`config.mk`:
```
export PLATFORM = ihp-sg13g2
export DESIGN_NAME = booth_multiplier_seq
export DESIGN_NICKNAME = d
export VERILOG_FILES = /design/src/rtl/booth_pkg.sv /design/src/rtl/booth_step.sv /design/src/rtl/booth_multiplier_seq.sv
export SDC_FILE = /design/constraint.sdc
export NUM_CORES = 1
export LEC_CHECK = 0
export ABC_CLOCK_PERIOD_IN_PS = 1700
export BUFFER_PORTS_ARGS = -buffer_cell sg13g2_buf_2
export CORE_MARGIN = 18
export CORE_UTILIZATION = 54
export CTS_BUF_LIST = sg13g2_buf_4 sg13g2_buf_8
export DETAILED_ROUTE_END_ITERATION = 6
export PLACE_DENSITY = 0.91
export SYNTH_ARGS = -nofsm -noshare
export SYNTH_HDL_FRONTEND = slang
export SYNTH_SLANG_ARGS = --single-unit
```
`constraint.sdc`:
```
create_clock -name clock -period 1.7 [get_ports clock]
set_clock_uncertainty 0.2 [all_clocks]
set_input_delay 0.085 -clock clock [delete_from_list [all_inputs] [get_ports clock]]
set_output_delay 0.085 -clock clock [all_outputs]
set_load 0.02 [all_outputs]
```
`src/rtl/booth_pkg.sv`:
```
// Shared encodings for the Booth multiplier family: FSM state codes,
// Booth recoding pairs and the step-counter width helper.
package booth_pkg;

  localparam logic [0:0] ENC_IDLE = 1'b0;
  localparam logic [0:0] ENC_RUN  = 1'b1;

  typedef enum logic [0:0] {
    ST_IDLE = ENC_IDLE,
    ST_RUN  = ENC_RUN
  } state_t;

  // {Q[0], q_m1} pairs that request an add or a subtract of M
  localparam logic [1:0] BOOTH_ADD = 2'b01;
  localparam logic [1:0] BOOTH_SUB = 2'b10;

  // The counter must hold 0..width+1 without wrapping
  function automatic int count_width(input int width);
    return $clog2(width + 2);
  endfunction

endpackage

```
`src/rtl/booth_step.sv`:
```
// One radix-2 Booth iteration: recode {Q[0],q_m1}, add/sub M into A,
// then arithmetic right shift of the combined {A,Q,q_m1} register.
module booth_step
  import booth_pkg::*;
#(
  parameter int WIDTH = 8
) (
  input  logic [WIDTH+1:0] a,
  input  logic [WIDTH:0]   q,
  input  logic             q_m1,
  input  logic [WIDTH:0]   m,
  output logic [WIDTH+1:0] a_next,
  output logic [WIDTH:0]   q_next,
  output logic             q_m1_next
);

  logic [1:0]       pair;
  logic [WIDTH+1:0] m_sx;
  logic [WIDTH+1:0] sum;

  assign pair = {q[0], q_m1};
  // A carries one guard bit, so M is sign-extended by one more bit
  assign m_sx = {m[WIDTH], m};

  // Recoded add/subtract of the multiplicand into the accumulator
  always_comb begin
    sum = a;
    if (pair == BOOTH_ADD) begin
      sum = a + m_sx;
    end else if (pair == BOOTH_SUB) begin
      sum = a - m_sx;
    end
  end

  // Arithmetic shift right across {A,Q,q_m1}
  assign a_next    = {sum[WIDTH+1], sum[WIDTH+1:1]};
  assign q_next    = {sum[0], q[WIDTH:1]};
  assign q_m1_next = q[0];

endmodule

```
`src/rtl/booth_multiplier_seq.sv`:
```
// Sequential radix-2 Booth multiplier with signed/unsigned mode and a
// start/busy/done handshake. One add/sub plus one shift per clock.
module booth_multiplier_seq
  import booth_pkg::*;
#(
  parameter int WIDTH = 8
) (
  input  logic                 clock,
  input  logic                 reset,
  input  logic                 start,
  input  logic                 signed_mode,
  input  logic [WIDTH-1:0]     multiplicand,
  input  logic [WIDTH-1:0]     multiplier,
  output logic [2*WIDTH-1:0]   product,
  output logic                 busy,
  output logic                 done
);

  localparam int CW = count_width(WIDTH);

  state_t             state_reg, state_next;
  logic [CW-1:0]      count_reg;
  logic [WIDTH+1:0]   a_reg, a_next;
  logic [WIDTH:0]     q_reg, q_next;
  logic [WIDTH:0]     m_reg;
  logic               qm1_reg, qm1_next;
  logic [2*WIDTH-1:0] product_reg;
  logic               done_reg;
  logic               accept, step, last;

  // Operands are widened by one bit so unsigned MSB=1 stays positive
  function automatic logic [WIDTH:0] extend(input logic [WIDTH-1:0] v, input logic s);
    return s ? {v[WIDTH-1], v} : {1'b0, v};
  endfunction

  booth_step #(.WIDTH(WIDTH)) u_step (
    .a         (a_reg),
    .q         (q_reg),
    .q_m1      (qm1_reg),
    .m         (m_reg),
    .a_next    (a_next),
    .q_next    (q_next),
    .q_m1_next (qm1_next)
  );

  // FSM state register
  always_ff @(posedge clock) begin
    if (reset) begin
      state_reg <= ST_IDLE;
    end else begin
      state_reg <= state_next;
    end
  end

  // Next-state logic and datapath control strobes
  always_comb begin
    state_next = state_reg;
    accept     = 1'b0;
    step       = 1'b0;
    last       = 1'b0;
    case (state_reg)
      ST_IDLE: begin
        if (start) begin
          accept     = 1'b1;
          state_next = ST_RUN;
        end
      end
      ST_RUN: begin
        step = 1'b1;
        // WIDTH+1 steps: counts 0..WIDTH, the last one completes
        if (count_reg == CW'(WIDTH)) begin
          last       = 1'b1;
          state_next = ST_IDLE;
        end
      end
      default: state_next = ST_IDLE;
    endcase
  end

  // Operand latch, iteration registers, result register and done pulse
  always_ff @(posedge clock) begin
    if (reset) begin
      count_reg   <= '0;
      a_reg       <= '0;
      q_reg       <= '0;
      m_reg       <= '0;
      qm1_reg     <= 1'b0;
      product_reg <= '0;
      done_reg    <= 1'b0;
    end else begin
      done_reg <= 1'b0;
      if (accept) begin
        m_reg     <= extend(multiplicand, signed_mode);
        q_reg     <= extend(multiplier, signed_mode);
        a_reg     <= '0;
        qm1_reg   <= 1'b0;
        count_reg <= '0;
      end else if (step) begin
        a_reg     <= a_next;
        q_reg     <= q_next;
        qm1_reg   <= qm1_next;
        count_reg <= count_reg + CW'(1);
        if (last) begin
          // Low 2*WIDTH bits of {A,Q}; exact for both modes
          product_reg <= {a_next[WIDTH-2:0], q_next};
          done_reg    <= 1'b1;
        end
      end
    end
  end

  assign product = product_reg;
  assign busy    = (state_reg == ST_RUN);
  assign done    = done_reg;

endmodule
```
`ihp-sg13g2_excerpts/config.mk`:
```
# Excerpt of ihp-sg13g2/config.mk
# A value set with ?= is a default, which the design's own settings replace.
export DONT_USE_CELLS += \
sg13g2_lgcp_1 \
sg13g2_sighold \
sg13g2_slgcp_1 \
sg13g2_dfrbp_2
export CORE_MARGIN ?= 17.5
export PLACE_DENSITY ?= 0.65
export MIN_ROUTING_LAYER    ?= Metal2
export MAX_ROUTING_LAYER    ?= Metal5
```
`ihp-sg13g2_excerpts/tech.lef`:
```
# Excerpt of ihp-sg13g2/lef/sg13g2_tech.lef
LAYER Metal2
  TYPE ROUTING ;
  DIRECTION VERTICAL ;
  PITCH 0.48 ;
  WIDTH 0.20 ;
END Metal2
LAYER Metal3
  TYPE ROUTING ;
  DIRECTION HORIZONTAL ;
  PITCH 0.42 ;
  WIDTH 0.20 ;
END Metal3
LAYER Metal4
  TYPE ROUTING ;
  DIRECTION VERTICAL ;
  PITCH 0.48 ;
  WIDTH 0.20 ;
END Metal4
LAYER Metal5
  TYPE ROUTING ;
  DIRECTION HORIZONTAL ;
  PITCH 0.42 ;
  WIDTH 0.20 ;
END Metal5
# Excerpt of ihp-sg13g2/lef/sg13g2_stdcell.lef
SITE CoreSite
  CLASS CORE ;
  SIZE 0.48 BY 3.78 ;
END CoreSite
```
`ihp-sg13g2_excerpts/setRC.tcl`:
```
# Excerpt of ihp-sg13g2/setRC.tcl
# Resistance in kohm and capacitance in pF, per um of wire. Final timing uses extracted values instead.
set_layer_rc -layer Metal2 -resistance 2.53519E-03 -capacitance 1.69121E-04
set_layer_rc -layer Metal3 -resistance 1.54329E-03 -capacitance 1.82832E-04
set_layer_rc -layer Metal4 -resistance 6.31424E-04 -capacitance 1.66454E-04
set_layer_rc -layer Metal5 -resistance 6.84051E-04 -capacitance 8.57431E-05
set_wire_rc -signal -resistance 2.07259E-03 -capacitance 1.73072E-04
set_wire_rc -clock -resistance 2.48603E-03 -capacitance 1.44812E-04
```
`ihp-sg13g2_excerpts/cells.lib`:
```
/* Excerpt of the cell library that the flow read, with its values unchanged. Cells: for some kinds
   of gate, the type with the most total area after synthesis of run 1. It also covers part of the
   worst setup path after layout of run 1. Delay tables are given for some arcs of that path, cut to
   the rows and columns near its slews and loads. Of an arc's conditions, only those that set its
   delay on the path are kept. Everything else is left out. */
/* ihp-sg13g2/lib/sg13g2_stdcell_typ_1p20V_25C.lib */
library (sg13g2_stdcell_typ_1p20V_25C) {
  delay_model : table_lookup;
  capacitive_load_unit (1,pf);
  leakage_power_unit : "1pW";
  time_unit : "1ns";
  voltage_unit : "1V";
  input_threshold_pct_fall : 50;
  input_threshold_pct_rise : 50;
  nom_temperature : 25;
  nom_voltage : 1.2;
  output_threshold_pct_fall : 50;
  output_threshold_pct_rise : 50;
  slew_lower_threshold_pct_fall : 20;
  slew_lower_threshold_pct_rise : 20;
  slew_upper_threshold_pct_fall : 80;
  slew_upper_threshold_pct_rise : 80;
  operating_conditions (sg13g2_stdcell_typ_1p20V_25C) {
    process : 1;
    temperature : 25;
    voltage : 1.2;
  }
  lu_table_template (TIMING_DELAY_7x7ds1) {
    variable_1 : input_net_transition;
    variable_2 : total_output_net_capacitance;
  }
  cell (sg13g2_a21oi_1) {
    area : 9.072;
    cell_leakage_power : 114.477;
    pin (Y) {
      direction : "output";
      function : "!((A1*A2)+B1)";
    }
    pin (A1) {
      direction : "input";
      capacitance : 0.00301392;
      rise_capacitance : 0.00298592;
      fall_capacitance : 0.00304192;
    }
    pin (A2) {
      direction : "input";
      capacitance : 0.00304949;
      rise_capacitance : 0.00309582;
      fall_capacitance : 0.00300316;
    }
    pin (B1) {
      direction : "input";
      capacitance : 0.00287829;
      rise_capacitance : 0.0029488;
      fall_capacitance : 0.00280779;
    }
  }
  cell (sg13g2_a221oi_1) {
    area : 14.5152;
    pin (Y) {
      direction : "output";
      function : "!((A1*A2)+(B1*B2)+C1)";
      timing () {
        related_pin : "B1";
        timing_sense : negative_unate;
        timing_type : combinational;
        when : "(A1 * !A2 * B2 * !C1)";
        cell_rise (TIMING_DELAY_7x7ds1) {
          index_1 ("0.0186, 0.0966");
          index_2 ("0.001, 0.0234, 0.039");
          values ( \
            "0.0954356, 0.296232, 0.433787", \
            "0.122105, 0.32595, 0.464102" \
          );
        }
      }
    }
    pin (A1) {
      direction : "input";
      capacitance : 0.00296655;
      rise_capacitance : 0.00294125;
      fall_capacitance : 0.00299185;
    }
    pin (A2) {
      direction : "input";
      capacitance : 0.00300247;
      rise_capacitance : 0.00305076;
      fall_capacitance : 0.00295419;
    }
    pin (B1) {
      direction : "input";
      capacitance : 0.00292453;
      rise_capacitance : 0.00291621;
      fall_capacitance : 0.00293285;
    }
    pin (B2) {
      direction : "input";
      capacitance : 0.00302059;
      rise_capacitance : 0.00308525;
      fall_capacitance : 0.00295594;
    }
    pin (C1) {
      direction : "input";
      capacitance : 0.0028559;
      rise_capacitance : 0.00293337;
      fall_capacitance : 0.00277843;
    }
  }
  cell (sg13g2_dfrbpq_1) {
    area : 48.9888;
    cell_leakage_power : 510.516;
    pin (Q) {
      direction : "output";
      function : "IQ";
    }
    pin (CLK) {
      direction : "input";
      capacitance : 0.00276968;
      rise_capacitance : 0.00296935;
      fall_capacitance : 0.00253673;
    }
    pin (D) {
      direction : "input";
      capacitance : 0.00141962;
      rise_capacitance : 0.00140953;
      fall_capacitance : 0.00142972;
    }
    pin (RESET_B) {
      direction : "input";
      capacitance : 0.00508666;
      rise_capacitance : 0.00509659;
      fall_capacitance : 0.00507838;
    }
    ff (IQ,IQN) {
      clear : "RESET_B'";
      clocked_on : "CLK";
      next_state : "D";
    }
  }
  cell (sg13g2_dfrbpq_2) {
    area : 50.8032;
    pin (Q) {
      direction : "output";
      function : "IQ";
      timing () {
        related_pin : "CLK";
        timing_sense : non_unate;
        timing_type : rising_edge;
        cell_rise (TIMING_DELAY_7x7ds1) {
          index_1 ("0.0186, 0.0966");
          index_2 ("0.001, 0.0468");
          values ( \
            "0.167479, 0.239245", \
            "0.205028, 0.276785" \
          );
        }
      }
    }
    pin (CLK) {
      direction : "input";
      capacitance : 0.00277906;
      rise_capacitance : 0.00297907;
      fall_capacitance : 0.00254571;
    }
    pin (D) {
      direction : "input";
      capacitance : 0.00142328;
      rise_capacitance : 0.00141333;
      fall_capacitance : 0.00143324;
    }
    pin (RESET_B) {
      direction : "input";
      capacitance : 0.00513072;
      rise_capacitance : 0.00514108;
      fall_capacitance : 0.00512209;
    }
    ff (IQ,IQN) {
      clear : "RESET_B'";
      clocked_on : "CLK";
      next_state : "D";
    }
  }
  cell (sg13g2_nand2_1) {
    area : 7.2576;
    cell_leakage_power : 81.2456;
    pin (Y) {
      direction : "output";
      function : "!(A*B)";
    }
    pin (A) {
      direction : "input";
      capacitance : 0.00288593;
      rise_capacitance : 0.00292764;
      fall_capacitance : 0.00284422;
    }
    pin (B) {
      direction : "input";
      capacitance : 0.00297812;
      rise_capacitance : 0.00309603;
      fall_capacitance : 0.0028602;
    }
  }
  cell (sg13g2_nand4_1) {
    area : 10.8864;
    pin (Y) {
      direction : "output";
      function : "!(A*B*C*D)";
      timing () {
        related_pin : "A";
        timing_sense : negative_unate;
        timing_type : combinational;
        cell_rise (TIMING_DELAY_7x7ds1) {
          index_1 ("0.0966, 0.174, 0.3294");
          index_2 ("0.001, 0.0234");
          values ( \
            "0.0525253, 0.133998", \
            "0.0650716, 0.168484", \
            "0.0814472, 0.222153" \
          );
        }
      }
    }
    pin (A) {
      direction : "input";
      capacitance : 0.00287103;
      rise_capacitance : 0.00290247;
      fall_capacitance : 0.00283958;
    }
    pin (B) {
      direction : "input";
      capacitance : 0.00301034;
      rise_capacitance : 0.00310698;
      fall_capacitance : 0.00291369;
    }
    pin (C) {
      direction : "input";
      capacitance : 0.00302907;
      rise_capacitance : 0.00313842;
      fall_capacitance : 0.00291972;
    }
    pin (D) {
      direction : "input";
      capacitance : 0.00299934;
      rise_capacitance : 0.00312127;
      fall_capacitance : 0.00287742;
    }
  }
  cell (sg13g2_o21ai_1) {
    area : 9.072;
    cell_leakage_power : 126.64;
    pin (Y) {
      direction : "output";
      function : "!((A1+A2)*B1)";
      timing () {
        related_pin : "A2";
        timing_sense : negative_unate;
        timing_type : combinational;
        cell_rise (TIMING_DELAY_7x7ds1) {
          index_1 ("0.0966, 0.174");
          index_2 ("0.001, 0.0234");
          values ( \
            "0.0878974, 0.251992", \
            "0.108542, 0.286795" \
          );
        }
      }
    }
    pin (A1) {
      direction : "input";
      capacitance : 0.00337155;
      rise_capacitance : 0.00346418;
      fall_capacitance : 0.00327892;
    }
    pin (A2) {
      direction : "input";
      capacitance : 0.0033406;
      rise_capacitance : 0.00352754;
      fall_capacitance : 0.00315366;
    }
    pin (B1) {
      direction : "input";
      capacitance : 0.00320963;
      rise_capacitance : 0.00329962;
      fall_capacitance : 0.00311964;
    }
  }
  cell (sg13g2_or2_2) {
    area : 10.8864;
    pin (X) {
      direction : "output";
      function : "(A+B)";
      timing () {
        related_pin : "A";
        timing_sense : positive_unate;
        timing_type : combinational;
        cell_rise (TIMING_DELAY_7x7ds1) {
          index_1 ("0.0186, 0.0966");
          index_2 ("0.001, 0.0468");
          values ( \
            "0.0665774, 0.138187", \
            "0.108122, 0.1805" \
          );
        }
      }
    }
    pin (A) {
      direction : "input";
      capacitance : 0.00245609;
      rise_capacitance : 0.00244437;
      fall_capacitance : 0.00246782;
    }
    pin (B) {
      direction : "input";
      capacitance : 0.00228363;
      rise_capacitance : 0.00233603;
      fall_capacitance : 0.00223122;
    }
  }
  cell (sg13g2_xnor2_1) {
    area : 14.5152;
    cell_leakage_power : 194.767;
    pin (Y) {
      direction : "output";
      function : "!(A^B)";
    }
    pin (A) {
      direction : "input";
      capacitance : 0.00562179;
      rise_capacitance : 0.00565498;
      fall_capacitance : 0.0055886;
    }
    pin (B) {
      direction : "input";
      capacitance : 0.00508831;
      rise_capacitance : 0.00510961;
      fall_capacitance : 0.00506701;
    }
  }
  cell (sg13g2_xor2_1) {
    area : 14.5152;
    pin (X) {
      direction : "output";
      function : "(A^B)";
      timing () {
        related_pin : "B";
        timing_sense : positive_unate;
        timing_type : combinational;
        when : "!A";
        cell_rise (TIMING_DELAY_7x7ds1) {
          index_1 ("0.0966, 0.174");
          index_2 ("0.001, 0.0234, 0.039");
          values ( \
            "0.106176, 0.236836, 0.326459", \
            "0.127468, 0.258204, 0.347816" \
          );
        }
      }
    }
    pin (A) {
      direction : "input";
      capacitance : 0.00574527;
      rise_capacitance : 0.00581365;
      fall_capacitance : 0.00567688;
    }
    pin (B) {
      direction : "input";
      capacitance : 0.00513561;
      rise_capacitance : 0.00521677;
      fall_capacitance : 0.00505445;
    }
  }
}
```
======== Use of the excerpt's cells after synthesis of run 1 ========
cells by type
  cell              count  total area (um2)
  dfrbpq_1          50     2,449.4
  nand2_1           73     529.8
  a21oi_1           50     453.6
  xnor2_1           19     275.8
  o21ai_1           21     190.5
  a221oi_1          7      101.6
  nand4_1           8      87.1
  xor2_1            5      72.6
  or2_2             2      21.8
  other types (16)  116    1,093.8
  all cells         351    5,276.0

======== Worst setup path after layout of run 1, arc by arc ========
With extracted wires. A load is pins plus wire; the timer also models wire resistance, so a delay can differ from the table's value at that load.
start of the path
  kind .................................... reg-to-reg
  clock arrival at the launching flip-flop .. 0.2248 ns
arcs
  cell      arc       edges         input wire delay (ns)  input transition (ns)  fanout  load (pF)  cell delay (ns)
  dfrbpq_2  CLK -> Q  rise -> rise  0.0000                 0.0456                 4       0.0201     0.2103
  or2_2     A -> X    rise -> rise  0.0003                 0.0531                 2       0.0072     0.0947
  a221oi_1  B1 -> Y   rise -> fall  0.0001                 0.0298                 3       0.0159     0.1143
  o21ai_1   A2 -> Y   fall -> rise  0.0002                 0.1334                 3       0.0132     0.1910
  nand4_1   A -> Y    rise -> fall  0.0002                 0.1699                 5       0.0198     0.2688
  nand4_1   A -> Y    fall -> rise  0.0001                 0.2560                 1       0.0082     0.1130
  nand3b_1  C -> Y    rise -> fall  0.0002                 0.0897                 2       0.0124     0.1551
  xnor2_1   B -> Y    fall -> fall  0.0002                 0.1281                 1       0.0066     0.1360
  a221oi_1  B1 -> Y   fall -> rise  0.0001                 0.0644                 1       0.0074     0.1693
  xor2_1    B -> X    rise -> rise  0.0001                 0.1580                 1       0.0043     0.1421
  a21oi_1   A2 -> Y   rise -> fall  0.0000                 0.0673                 1       0.0033     0.0721
at the end point
  data arrival time ....................... 1.8929 ns
  data required time ...................... 1.6128 ns
  path slack .............................. -0.2801 ns

==> key figures, run 1 <==
Outcome
  – Outcome: finished, violations left
  – Violated checks: setup timing

Global route
  – All-layer global routing usage: 8.98%
  – Pin count of the biggest net entering global routing: 9
  – First-pass GRT wire length: 18300 um
  – Overflow after GRT: 0
  – Initial antenna violation count: 0
  – Number of global-route vias before repair: 2963

Detailed routing
  – Metal2 WL: 6190 um
  – WL Metal3: 4360 um
  – Post-DR vias/cell: 5.74
  – Metal4 WL post-DR: between 900 and 1000 um
  – First drt pass iteration count: 4
  – DRC: 0
  – Starting DRT DRC Count: ~270
  – Avg WL per Cell: 22.1 um
  – WL final: around 12000 um
  – Final ANT Viol Nets: 0
  – DR vias: 3024

Die
  – IO Pins: 38
  – Die area: between 15000 and 20000 um^2
  – Tapcell Cnt: 0
  – Core box area: 9300 um^2
  – Initial Util: 56.7%
  – Die H: 135 um
  – Row cnt: 25
  – Die X: 135 um

CTS
  – Clock-pin slew on the worst setup and hold paths: 0.06 ns
  – H-Tree Depth: 3
  – Clk root buf: buf_4
  – Max Root-Sink Buffers: 2
  – Later-pin clock latency in the skew report: 0.23 ns
  – CTS Buf Count: 9
  – Total clock sinks: 50
  – TritonCTS clock tree: done

Finish
  – Area delta synth->final: 31.0%
  – FILL cells: roughly 400
  – Inserted Diodes: 0
  – Fraction of layout cells with a size suffix above 1: 13.1%
  – Max reg flops: 16
  – Final Cell Area: 6910 um^2
  – Final #Nets: approximately 540

Synthesis
  – Synthesized cell area: 5280 um^2
  – Synth cell types: 25
  – Leading area contributor after synthesis: dfrbpq_1
  – Most common flop cell mapped by yosys: dfrbpq_1
  – Register area share after synthesis: 46.4%
  – Synth top cells by count: nand2_1 (73), a21oi_1 (50), dfrbpq_1 (50)
  – Synth Register Bits: 50
  – Syn Area/Cell: 15.0 um^2
  – Post-Synthesis Cells: 351
  – Yosys warnings: 1
  – Yosys top cell area share: 46.4%
  – Most common cell in the synthesized netlist: nand2_1
  – Leading post-synthesis cells by cell area: dfrbpq_1 (46%), nand2_1 (10%), a21oi_1 (8.6%)

Run
  – Max-cap violation count: 0

Power
  – Static Leak: 197 nW
  – VDD IR-drop max: slightly above 4 mV
  – Power Density: 352 nW/um^2

Setup path
  – Worst Setup SP: m_reg[1]
  – Max FO, Critical Path: 5
  – Worst Setup End Kind: register
  – Worst Path Arrival: 1.89 ns
  – Startpoint Class: register
  – Setup Crit Path Kind: reg2reg
  – Worst R2R Start: m_reg[1]
  – Worst Path Required: around 1.6 ns

STA
  – RSZ-0062 raised after global routing: true
  – Min Hold Slack: 0.101 ns
  – Fin. Hold Viols: 0
  – Crit share post-route: 116%
  – Maximum clock rate: 505 MHz
  – Worst setup margin: -0.280 ns
  – Final min period: around 2 ns
  – Worst-case headroom to the max-slew limit: 86.6%
  – Max-fanout violation count: 0
  – Endpoints failing setup: 12
  – Slew @ Worst Pin: 0.335 ns
  – Slew Viols, Final: 0

Place
  – HPWL after detailed placement: 7930 um
  – Cell Area, Placed: about 6200 um^2
  – Place WS: -0.176 ns
  – GP Congestion: 0.500
  – IO Port Bufs: 37

Hold path
  – Worst hold start: product[4]
  – HP Class: reg2reg
==> worst max-delay path, stage by stage (launching register included) <==
cell and delay (ns):
dfrbpq_2 0.21, or2_2 0.09, a221oi_1 0.11, o21ai_1 0.19, nand4_1 0.27, nand4_1 0.11
nand3b_1 0.16, xnor2_1 0.14, a221oi_1 0.17, xor2_1 0.14, a21oi_1 0.07
==> layout make-up <==
class                   count  area [um^2]  area share, %
clock buffers               9          131           1.89
clock inverters             7         38.1          0.551
inverters                  12         65.3          0.945
multi-input cells         271         2620           37.9
flip-flops and latches     50         2460           35.6
tie cells                  50          363           5.25
repair buffers            128         1240           17.9
==> cells in the final DEF, fill, tap and decap left out, types with 6 or more instances in the layout <==
cell type	count
nand2_1	72
buf_1	59
tiehi	50
a21oi_1	47
dfrbpq_1	45
buf_2	44
dlygate4sd3_1	25
nor2_1	23
o21ai_1	21
inv_1	19
xnor2_1	19
and2_1	10
mux2_1	9
nand3_1	9
buf_4	9
nor2b_1	8
nand4_1	8
a221oi_1	7
a22oi_1	7
nand2b_1	6
==> logic make-up after synthesis <==
family | synth area share, %
AOI/OAI and AO/OA | 16.1
xor gates and xnor gates | 6.60
and+or+nand+nor | 23.2
other | 0.138
buffers and inverters | 4.51
DFF | 46.4
muxes | 3.10
==> through the flow <==
step | utilization, % | instances | TNS, ns | total power, mW
after floorplan | - | 400 | -0.0864 | 1.84
after global placement | 66.5 | 471 | -0.409 | 1.90
after detailed placement | 66.5 | 471 | -1.23 | 1.91
after CTS | 73.5 | 518 | -0.925 | 2.42
after global routing | 74.3 | 527 | -3.91 | 2.52
final | 74.3 | 527 | -2.15 | 2.43
==> report_power, final <==
part | switching (mW) | internal (mW)
Sequential | 0.0256 | 1.63
Clock | 0.270 | 0.208
Combinational | 0.162 | 0.139
Total | 0.458 | 1.97
==> timing repair <==
action                                  4_1_cts  5_1_grt
hold endpoints to repair                     20        0
setup buffers                                 9       13
pin swaps                                    29       25
endpoints found under the setup margin       10       12
gates cloned                                  0        0
gates resized for setup                       8        4
hold buffers                                 25        0
==> path summary, 6_finish.rpt <==
path / endpoint / slack, ns / depth (start not counted)
worst max-delay path: a_reg[7] / -0.28 / 10
worst min-delay path: product[4] / 0.10 / 2
worst max register to register: a_reg[7] / -0.28 / 10
worst min register to register: product[4] / 0.10 / 2
==> layer usage <==
layer	track usage, %	vias to the layer above	part of all wire (%)
Metal1	-	1528	-
Metal2	25.2	1304	53
Metal3	11.8	176	37
Metal4	0.495	16	8.6
Metal5	0.161	-	1.0
Note: power is estimated with default switching activity, not from simulation.
==> run 2, diff against run 1 <==
--- a/config.mk
+++ b/config.mk
@@ -5,13 +5,13 @@
 export SDC_FILE = /design/constraint.sdc
 export NUM_CORES = 1
 export LEC_CHECK = 0
-export ABC_CLOCK_PERIOD_IN_PS = 1700
+export ABC_CLOCK_PERIOD_IN_PS = 2500
 export BUFFER_PORTS_ARGS = -buffer_cell sg13g2_buf_2
 export CORE_MARGIN = 18
-export CORE_UTILIZATION = 54
+export CORE_UTILIZATION = 60
 export CTS_BUF_LIST = sg13g2_buf_4 sg13g2_buf_8
 export DETAILED_ROUTE_END_ITERATION = 6
-export PLACE_DENSITY = 0.91
+export PLACE_DENSITY = 0.95
 export SYNTH_ARGS = -nofsm -noshare
 export SYNTH_HDL_FRONTEND = slang
 export SYNTH_SLANG_ARGS = --single-unit
==> constraint.sdc (replaced) <==
create_clock -name clock -period 2.5 [get_ports clock]
set_clock_uncertainty 0.2 [all_clocks]
set_input_delay 0.125 -clock clock [delete_from_list [all_inputs] [get_ports clock]]
set_output_delay 0.125 -clock clock [all_outputs]
set_load 0.02 [all_outputs]
==> run 2 against run 1 <==
Effect of this change: largest power group unchanged; count of clock-buffer cells in the layout stayed put; die area is 7.4% lower; critical path depth stayed put; non-clock buffer count is 49 lower; sequential power is 32% lower; the flow now finishes without violations; sequential share of layout area is 2.4 points higher.
==> key figures, run 2 (synthesized netlist as in run 1, its figures left out) <==
Die
  – IO Pins: 38 (unchanged)
  – Initial Util: 62.5% (was 56.7%)
  – Tapcell Cnt: 0 (unchanged)
  – Row cnt: 24 (was 25)
  – Die H: 130 um (was 135 um)
  – Core box area: 8450 um^2 (was 9300 um^2)
  – Die X: 130 um (was 135 um)
  – Die area: 16800 um^2 (was 18200 um^2)

Place
  – GP Congestion: 0.500 (about the same)
  – HPWL after detailed placement: 7640 um (was 7930 um)
  – Place WS: 0.445 ns (was -0.176 ns)
  – IO Port Bufs: 37 (unchanged)

Detailed routing
  – Starting DRT DRC Count: 243 (was 269)
  – Post-DR vias/cell: 5.87 (was 5.74)
  – WL final: 10400 um (was 11700 um)
  – DRC: 0 (unchanged)
  – Avg WL per Cell: 21.7 um (was 22.1 um)
  – DR vias: 2799 (was 3024)
  – First drt pass iteration count: 4 (unchanged)
  – Final ANT Viol Nets: 0 (unchanged)

Setup path
  – Worst Path Arrival: 2.03 ns (was 1.89 ns)
  – Setup Crit Path Kind: reg2reg (unchanged)
  – Worst Setup End Kind: register (unchanged)
  – Slowest Stage Delay on Critical Path: 0.29 ns (was 0.27 ns)
  – Startpoint Class: register (unchanged)
  – Worst Path Required: 2.41 ns (was 1.61 ns)
  – CP Cell Sequence: and2_2 > a221oi_1 > o21ai_1 > nand4_1 > nand4_1 > nand3b_1 > xnor2_1 > a221oi_1 > xor2_1 > a21oi_1 (was or2_2 > a221oi_1 > o21ai_1 > nand4_1 > nand4_1 > nand3b_1 > xnor2_1 > a221oi_1 > xor2_1 > a21oi_1)
  – Max FO, Critical Path: 6 (was 5)
  – Slowest stage cell, crit path: nand4_1 (unchanged)

Power
  – Psw: 295 uW (was 458 uW)
  – Pint: 1.32 mW (was 1.97 mW)
  – Logic pwr share: 10.8% (was 12.4%)
  – Seq pwr share: 69.6% (was 68.0%)
  – Clock group share of total power: 19.7% (about the same)
  – Switching share of power: 18.2% (was 18.8%)
  – Power Density: 251 nW/um^2 (was 352 nW/um^2)
  – Static Leak: 167 nW (was 197 nW)
  – VDD IR-drop max: 4.00 mV (was 4.15 mV)

STA
  – Slew @ Worst Pin: 0.330 ns (was 0.335 ns)
  – Setup TNS: 0 ns (was -2.15 ns)
  – Final min period: 2.12 ns (was 1.98 ns)
  – RSZ-0062 raised after global routing: false (was true)
  – Endpoints failing setup: 0 (was 12)
  – Worst-case headroom to the max-slew limit: 86.8% (was 86.6%)
  – Crit share post-route: 84.7% (was 116%)
  – Worst setup margin: 0.383 ns (was -0.280 ns)
  – Max-fanout violation count: 0 (unchanged)
  – Slew Viols, Final: 0 (unchanged)
  – Maximum clock rate: 472 MHz (was 505 MHz)
  – Fin. Hold Viols: 0 (unchanged)

CTS
  – Later-pin clock latency in the skew report: 0.23 ns (about the same)
  – # resized after CTS: 0 (was 8)
  – TritonCTS clock tree: done (unchanged)
  – Hold buffer count at CTS: 21 (was 25)
  – Clk root buf: buf_4 (unchanged)
  – Total clock sinks: 50 (unchanged)
  – Max Root-Sink Buffers: 2 (unchanged)
  – H-Tree Depth: 3 (unchanged)
  – Setup bufs post-CTS: 0 (was 9)
  – Clock-pin slew on the worst setup and hold paths: 0.05 ns (was 0.06 ns)
  – CTS Buf Count: 9 (unchanged)

Finish
  – Register area: 2450 um^2 (was 2460 um^2)
  – Area delta synth->final: 22.3% (was 31.0%)
  – Leading cell type in the layout, fill and taps excluded: nand2_1 (unchanged)
  – FILL cells: 348 (was 396)
  – Fraction of layout cells with a size suffix above 1: 10.3% (was 13.1%)
  – Final #Nets: 493 (was 542)
  – Inserted Diodes: 0 (unchanged)
  – Most frequent cells in the layout: nand2_1 (73), a21oi_1 (50), dfrbpq_1 (50), tiehi (50), buf_2 (37) (was nand2_1 (72), buf_1 (59), tiehi (50), a21oi_1 (47), dfrbpq_1 (45))
  – Max reg flops: 16 (unchanged)
  – Multi-input gate area: 2580 um^2 (was 2620 um^2)

Run
  – Max-cap violation count: 0 (unchanged)

Outcome
  – Outcome: completed (was finished, violations left)

Global route
  – Overflow after GRT: 0 (unchanged)
  – First-pass GRT wire length: 16900 um (was 18300 um)
  – Initial antenna violation count: 0 (unchanged)
  – All-layer global routing usage: 8.67% (was 8.98%)
  – Pin count of the biggest net entering global routing: 9 (unchanged)
  – Number of global-route vias before repair: 2738 (was 2963)

Hold path
  – HP Class: reg2reg (unchanged)
run 2: changes by cell type in the layout (fill, tap and decap cells not counted), sizes merged:
cell	change
dlygate4sd3	-4
buf	-45
inv	-1
run 2: worst paths after layout:
path                from           to  slack (ns)  cells past startpoint
max             a_reg[0]     a_reg[7]        0.38                     10
min          product[11]  product[11]        0.10                      2
max reg2reg     a_reg[0]     a_reg[7]        0.38                     10
min reg2reg  product[11]  product[11]        0.10                      2
run 2: per-stage QoR:
step,instances,hold slack [ns],instance area (um^2),power (mW),util (%)
finish,477,0.103,6450,1.62,76.4
global route,477,0.117,6450,1.68,76.4
CTS,477,0.105,6450,1.62,76.4
detailed placement,441,0.0908,5950,1.29,70.4
global placement,441,0.0845,5950,1.28,70.4
floorplan,400,0.0308,5630,1.25,-
run 2: power by group through the flow:
stage,clock [mW],sequential (mW),combinational (mW)
after floorplan,0,1.13,0.113
after global placement,0,1.14,0.141
after CTS,0.326,1.12,0.168
after global routing,0.358,1.13,0.192
final,0.319,1.13,0.174
after detailed placement,0,1.14,0.147
run 2: cell type report:
cell class | count | share of cell area [%]
clock buffer | 9 | 2.02
timing repair buffer | 79 | 12.9
sequential | 50 | 38.0
inverter | 12 | 1.01
multi-input combinational | 271 | 40.0
clock inverter | 6 | 0.506
tie | 50 | 5.62
run 2: metal layers:
metal / wire, um / part of all wire, % / GRT usage (%) / vias up
Metal5: 27 / 0.26 / 0 / -
Metal4: 859 / 8.3 / 0.553 / 3
Metal3: 3990 / 38 / 11.7 / 147
Metal2: 5480 / 53 / 24.1 / 1219
Metal1: - / - / - / 1430
run 2: worst max-delay path, delay by kind of cell (launching register included):
kind | cells | cell delay (ns)
flip-flops | 1 | 0.26
AND/OR/NAND/NOR | 4 | 0.73
XOR/XNOR | 2 | 0.28
AO/OA/AOI/OAI | 4 | 0.53
==> run 3, diff against run 2 <==
--- a/config.mk
+++ b/config.mk
@@ -5,10 +5,11 @@
 export SDC_FILE = /design/constraint.sdc
 export NUM_CORES = 1
 export LEC_CHECK = 0
-export ABC_CLOCK_PERIOD_IN_PS = 2500
+export ABC_AREA = 1
+export ABC_CLOCK_PERIOD_IN_PS = 2200
 export BUFFER_PORTS_ARGS = -buffer_cell sg13g2_buf_2
 export CORE_MARGIN = 18
-export CORE_UTILIZATION = 60
+export CORE_UTILIZATION = 59
 export CTS_BUF_LIST = sg13g2_buf_4 sg13g2_buf_8
 export DETAILED_ROUTE_END_ITERATION = 6
 export PLACE_DENSITY = 0.95
==> constraint.sdc (replaced) <==
create_clock -name clock -period 2.2 [get_ports clock]
set_clock_uncertainty 0.2 [all_clocks]
set_input_delay 0.11 -clock clock [delete_from_list [all_inputs] [get_ports clock]]
set_output_delay 0.11 -clock clock [all_outputs]
set_load 0.02 [all_outputs]
==> run 3 against run 2 <==
Effect of this change: combinational power rose by 26%; worst hold slack lost 0.0093 ns; clock power rose by 12%; worst setup slack got worse by 0.072 ns; die area down 4.4%; cell count is 1.9% lower; flip-flop and latch count stayed put; utilization up 1.8 points; synthesized cell count shrank 3.4%; cell area shrank 4.9%.
==> key figures, run 3 <==
Outcome
  – Outcome: completed (unchanged)

CTS
  – H-Tree Depth: 3 (unchanged)
  – Hold buffer count at CTS: 22 (was 21)
  – Max Root-Sink Buffers: 2 (unchanged)
  – Total clock sinks: 50 (unchanged)
  – Later-pin clock latency in the skew report: 0.23 ns (about the same)
  – Clk root buf: buf_4 (unchanged)
  – Clock-pin slew on the worst setup and hold paths: 0.05 ns (about the same)
  – TritonCTS clock tree: done (unchanged)
  – Setup bufs post-CTS: 0 (unchanged)
  – # resized after CTS: 0 (unchanged)
  – CTS Buf Count: 9 (unchanged)

Setup path
  – Worst Setup End Kind: register (unchanged)
  – Startpoint Class: register (unchanged)
  – Worst Path Required: 2.12 ns (was 2.41 ns)
  – Max FO, Critical Path: 6 (unchanged)
  – Worst Setup SP: a_reg[1] (was a_reg[0])
  – Worst R2R Start: a_reg[1] (was a_reg[0])
  – Setup Crit Path Kind: reg2reg (unchanged)
  – Worst Path Arrival: 1.81 ns (was 2.03 ns)

Global route
  – Pin count of the biggest net entering global routing: 9 (unchanged)
  – Overflow after GRT: 0 (unchanged)
  – First-pass GRT wire length: 16300 um (was 16900 um)
  – Number of global-route vias before repair: 2618 (was 2738)
  – All-layer global routing usage: 9.08% (was 8.67%)
  – Initial antenna violation count: 0 (unchanged)

Place
  – IO Port Bufs: 37 (unchanged)
  – Place WS: 0.455 ns (was 0.445 ns)
  – HPWL after detailed placement: 6950 um (was 7640 um)
  – GP Congestion: 0.485 (was 0.500)

Finish
  – Final #Nets: 484 (was 493)
  – FILL cells: 304 (was 348)
  – Max reg flops: 16 (unchanged)
  – Leading cell type in the layout, fill and taps excluded: nand2_1 (unchanged)
  – Inserted Diodes: 0 (unchanged)
  – Most frequent cells in the layout: nand2_1 (66), dfrbpq_1 (50), tiehi (50), inv_1 (48) (was nand2_1 (73), a21oi_1 (50), dfrbpq_1 (50), tiehi (50), buf_2 (37))
  – Util after Layout: 78.2% (was 76.4%)
  – Fraction of layout cells with a size suffix above 1: 14.1% (was 10.3%)
  – Area delta synth->final: 25.8% (was 22.3%)

Synthesis
  – Most common flop cell mapped by yosys: dfrbpq_1 (unchanged)
  – Synth top cells by count: nand2_1 (66), dfrbpq_1 (50), inv_1 (42) (was nand2_1 (73), a21oi_1 (50), dfrbpq_1 (50))
  – Synth Register Bits: 50 (unchanged)
  – Synthesized cell area: 4880 um^2 (was 5280 um^2)
  – Yosys warnings: 1 (unchanged)
  – Leading post-synthesis cells by cell area: dfrbpq_1 (50%), nand2_1 (9.8%), o21ai_1 (6.9%) (was dfrbpq_1 (46%), nand2_1 (10%), a21oi_1 (8.6%))
  – Yosys top cell area share: 50.2% (was 46.4%)
  – Leading area contributor after synthesis: dfrbpq_1 (unchanged)
  – Synth cell types: 20 (was 25)
  – Register area share after synthesis: 50.2% (was 46.4%)
  – Syn Area/Cell: 14.4 um^2 (was 15.0 um^2)
  – Most common cell in the synthesized netlist: nand2_1 (unchanged)
  – Post-Synthesis Cells: 339 (was 351)

Detailed routing
  – First drt pass iteration count: 4 (unchanged)
  – Final ANT Viol Nets: 0 (unchanged)
  – DRC: 0 (unchanged)
  – Avg WL per Cell: 21.1 um (was 21.7 um)
  – Starting DRT DRC Count: 211 (was 243)
  – Post-DR vias/cell: 5.63 (was 5.87)
  – DR vias: 2635 (was 2799)
  – WL final: 9850 um (was 10400 um)

Hold path
  – Worst hold start: product[13] (was product[11])
  – HP Class: reg2reg (unchanged)

STA
  – Maximum clock rate: 530 MHz (was 472 MHz)
  – Slew @ Worst Pin: 0.335 ns (was 0.330 ns)
  – Endpoints failing setup: 0 (unchanged)
  – Setup TNS: 0 ns (unchanged)
  – Max-fanout violation count: 0 (unchanged)
  – RSZ-0062 raised after global routing: false (unchanged)
  – Worst-case headroom to the max-slew limit: 86.6% (was 86.8%)
  – Final min period: 1.89 ns (was 2.12 ns)
  – Min Hold Slack: 0.0933 ns (was 0.103 ns)
  – Slew Viols, Final: 0 (unchanged)
  – Fin. Hold Viols: 0 (unchanged)
  – Worst setup margin: 0.311 ns (was 0.383 ns)
  – Crit share post-route: 85.8% (was 84.7%)

Power
  – Static Leak: 150 nW (was 167 nW)
  – VDD IR-drop max: 2.95 mV (was 4.00 mV)
  – Final Power: 1.86 mW (was 1.62 mW)
  – Power Density: 303 nW/um^2 (was 251 nW/um^2)

Die
  – Die area: 16100 um^2 (was 16800 um^2)
  – Die H: 127 um (was 130 um)
  – Die X: 127 um (was 130 um)
  – Tapcell Cnt: 0 (unchanged)
  – Initial Util: 62.2% (was 62.5%)
  – Core box area: 7850 um^2 (was 8450 um^2)
  – Row cnt: 23 (was 24)
  – IO Pins: 38 (unchanged)

Run
  – Max-cap violation count: 0 (unchanged)
run 3: cell count changes in the layout (fill, tap and decap cells not counted), moves of 4 or more:
| cell | before | now |
|---|---|---|
| inv_1 | 18 | 48 |
| a21oi_1 | 50 | 21 |
| nand3_1 | 9 | 29 |
| nand2_2 | 0 | 18 |
| o21ai_1 | 21 | 37 |
| xnor2_1 | 19 | 6 |
| and2_1 | 10 | 0 |
| mux2_1 | 9 | 0 |
| nand4_1 | 8 | 0 |
| nand2_1 | 73 | 66 |
| buf_1 | 21 | 16 |
| nand2b_1 | 6 | 2 |
| nor3_1 | 6 | 2 |
run 3: cell type report:
class	count	area (um^2)	area share, %
sequential	50	2450	39.9
multi-input combinational	236	2120	34.5
timing repair buffer	75	811	13.2
tie	50	363	5.92
inverter	42	229	3.73
clock buffer	9	131	2.13
clock inverter	6	32.7	0.532
run 3: worst paths after layout:
path,slack [ns],cells after the start,to
max,0.31,20,a_reg[8]
min,0.09,2,product[13]
max reg2reg,0.31,20,a_reg[8]
min reg2reg,0.09,2,product[13]
run 3: critical path: stages, from the launching register on:
cell      delay (ns)
dfrbpq_1        0.24
xor2_1          0.21
nand2_2         0.09
nand2_2         0.04
nand2_2         0.06
nand2_2         0.04
nand2_2         0.06
nand2_2         0.04
nand2_2         0.06
nand2_2         0.04
nand2_2         0.06
nand2_2         0.04
nand2_2         0.07
nand2_2         0.05
nand2_2         0.07
nand3_1         0.09
nand2_1         0.09
nand2_1         0.06
nand2_1         0.06
nor2b_1         0.07
nor2b_1         0.04
run 3: per-stage QoR:
stage | cell area, um^2 | instances
finish | 6130 | 468
global route | 6130 | 468
CTS | 6130 | 468
detailed placement | 5610 | 431
global placement | 5610 | 431
floorplan | 5230 | 388
run 3: per-layer routing:
layer,vias up,wire [um],global-route usage [%]
Metal5,-,60,0
Metal4,5,825,0.625
Metal3,121,3750,12.0
Metal2,1159,5220,25.6
Metal1,1350,-,-
run 3: kinds of logic (layout without fill, tap and decap cells):
logic type | after synthesis | after routing | synth area share, %
buffers and inverters | 52 | 132 | 6.18
xor gates and xnor gates | 12 | 12 | 3.57
DFF | 50 | 50 | 50.2
other | 1 | 50 | 0.149
AOI/OAI and AO/OA | 68 | 68 | 13.4
and+or+nand+nor | 156 | 156 | 26.5
run 3: power breakdown:
group	total, mW	switching (mW)	internal, mW
Combinational	0.220	0.131	0.0881
Clock	0.356	0.197	0.159
Sequential	1.28	0.0200	1.26
Total	1.86	0.348	1.51
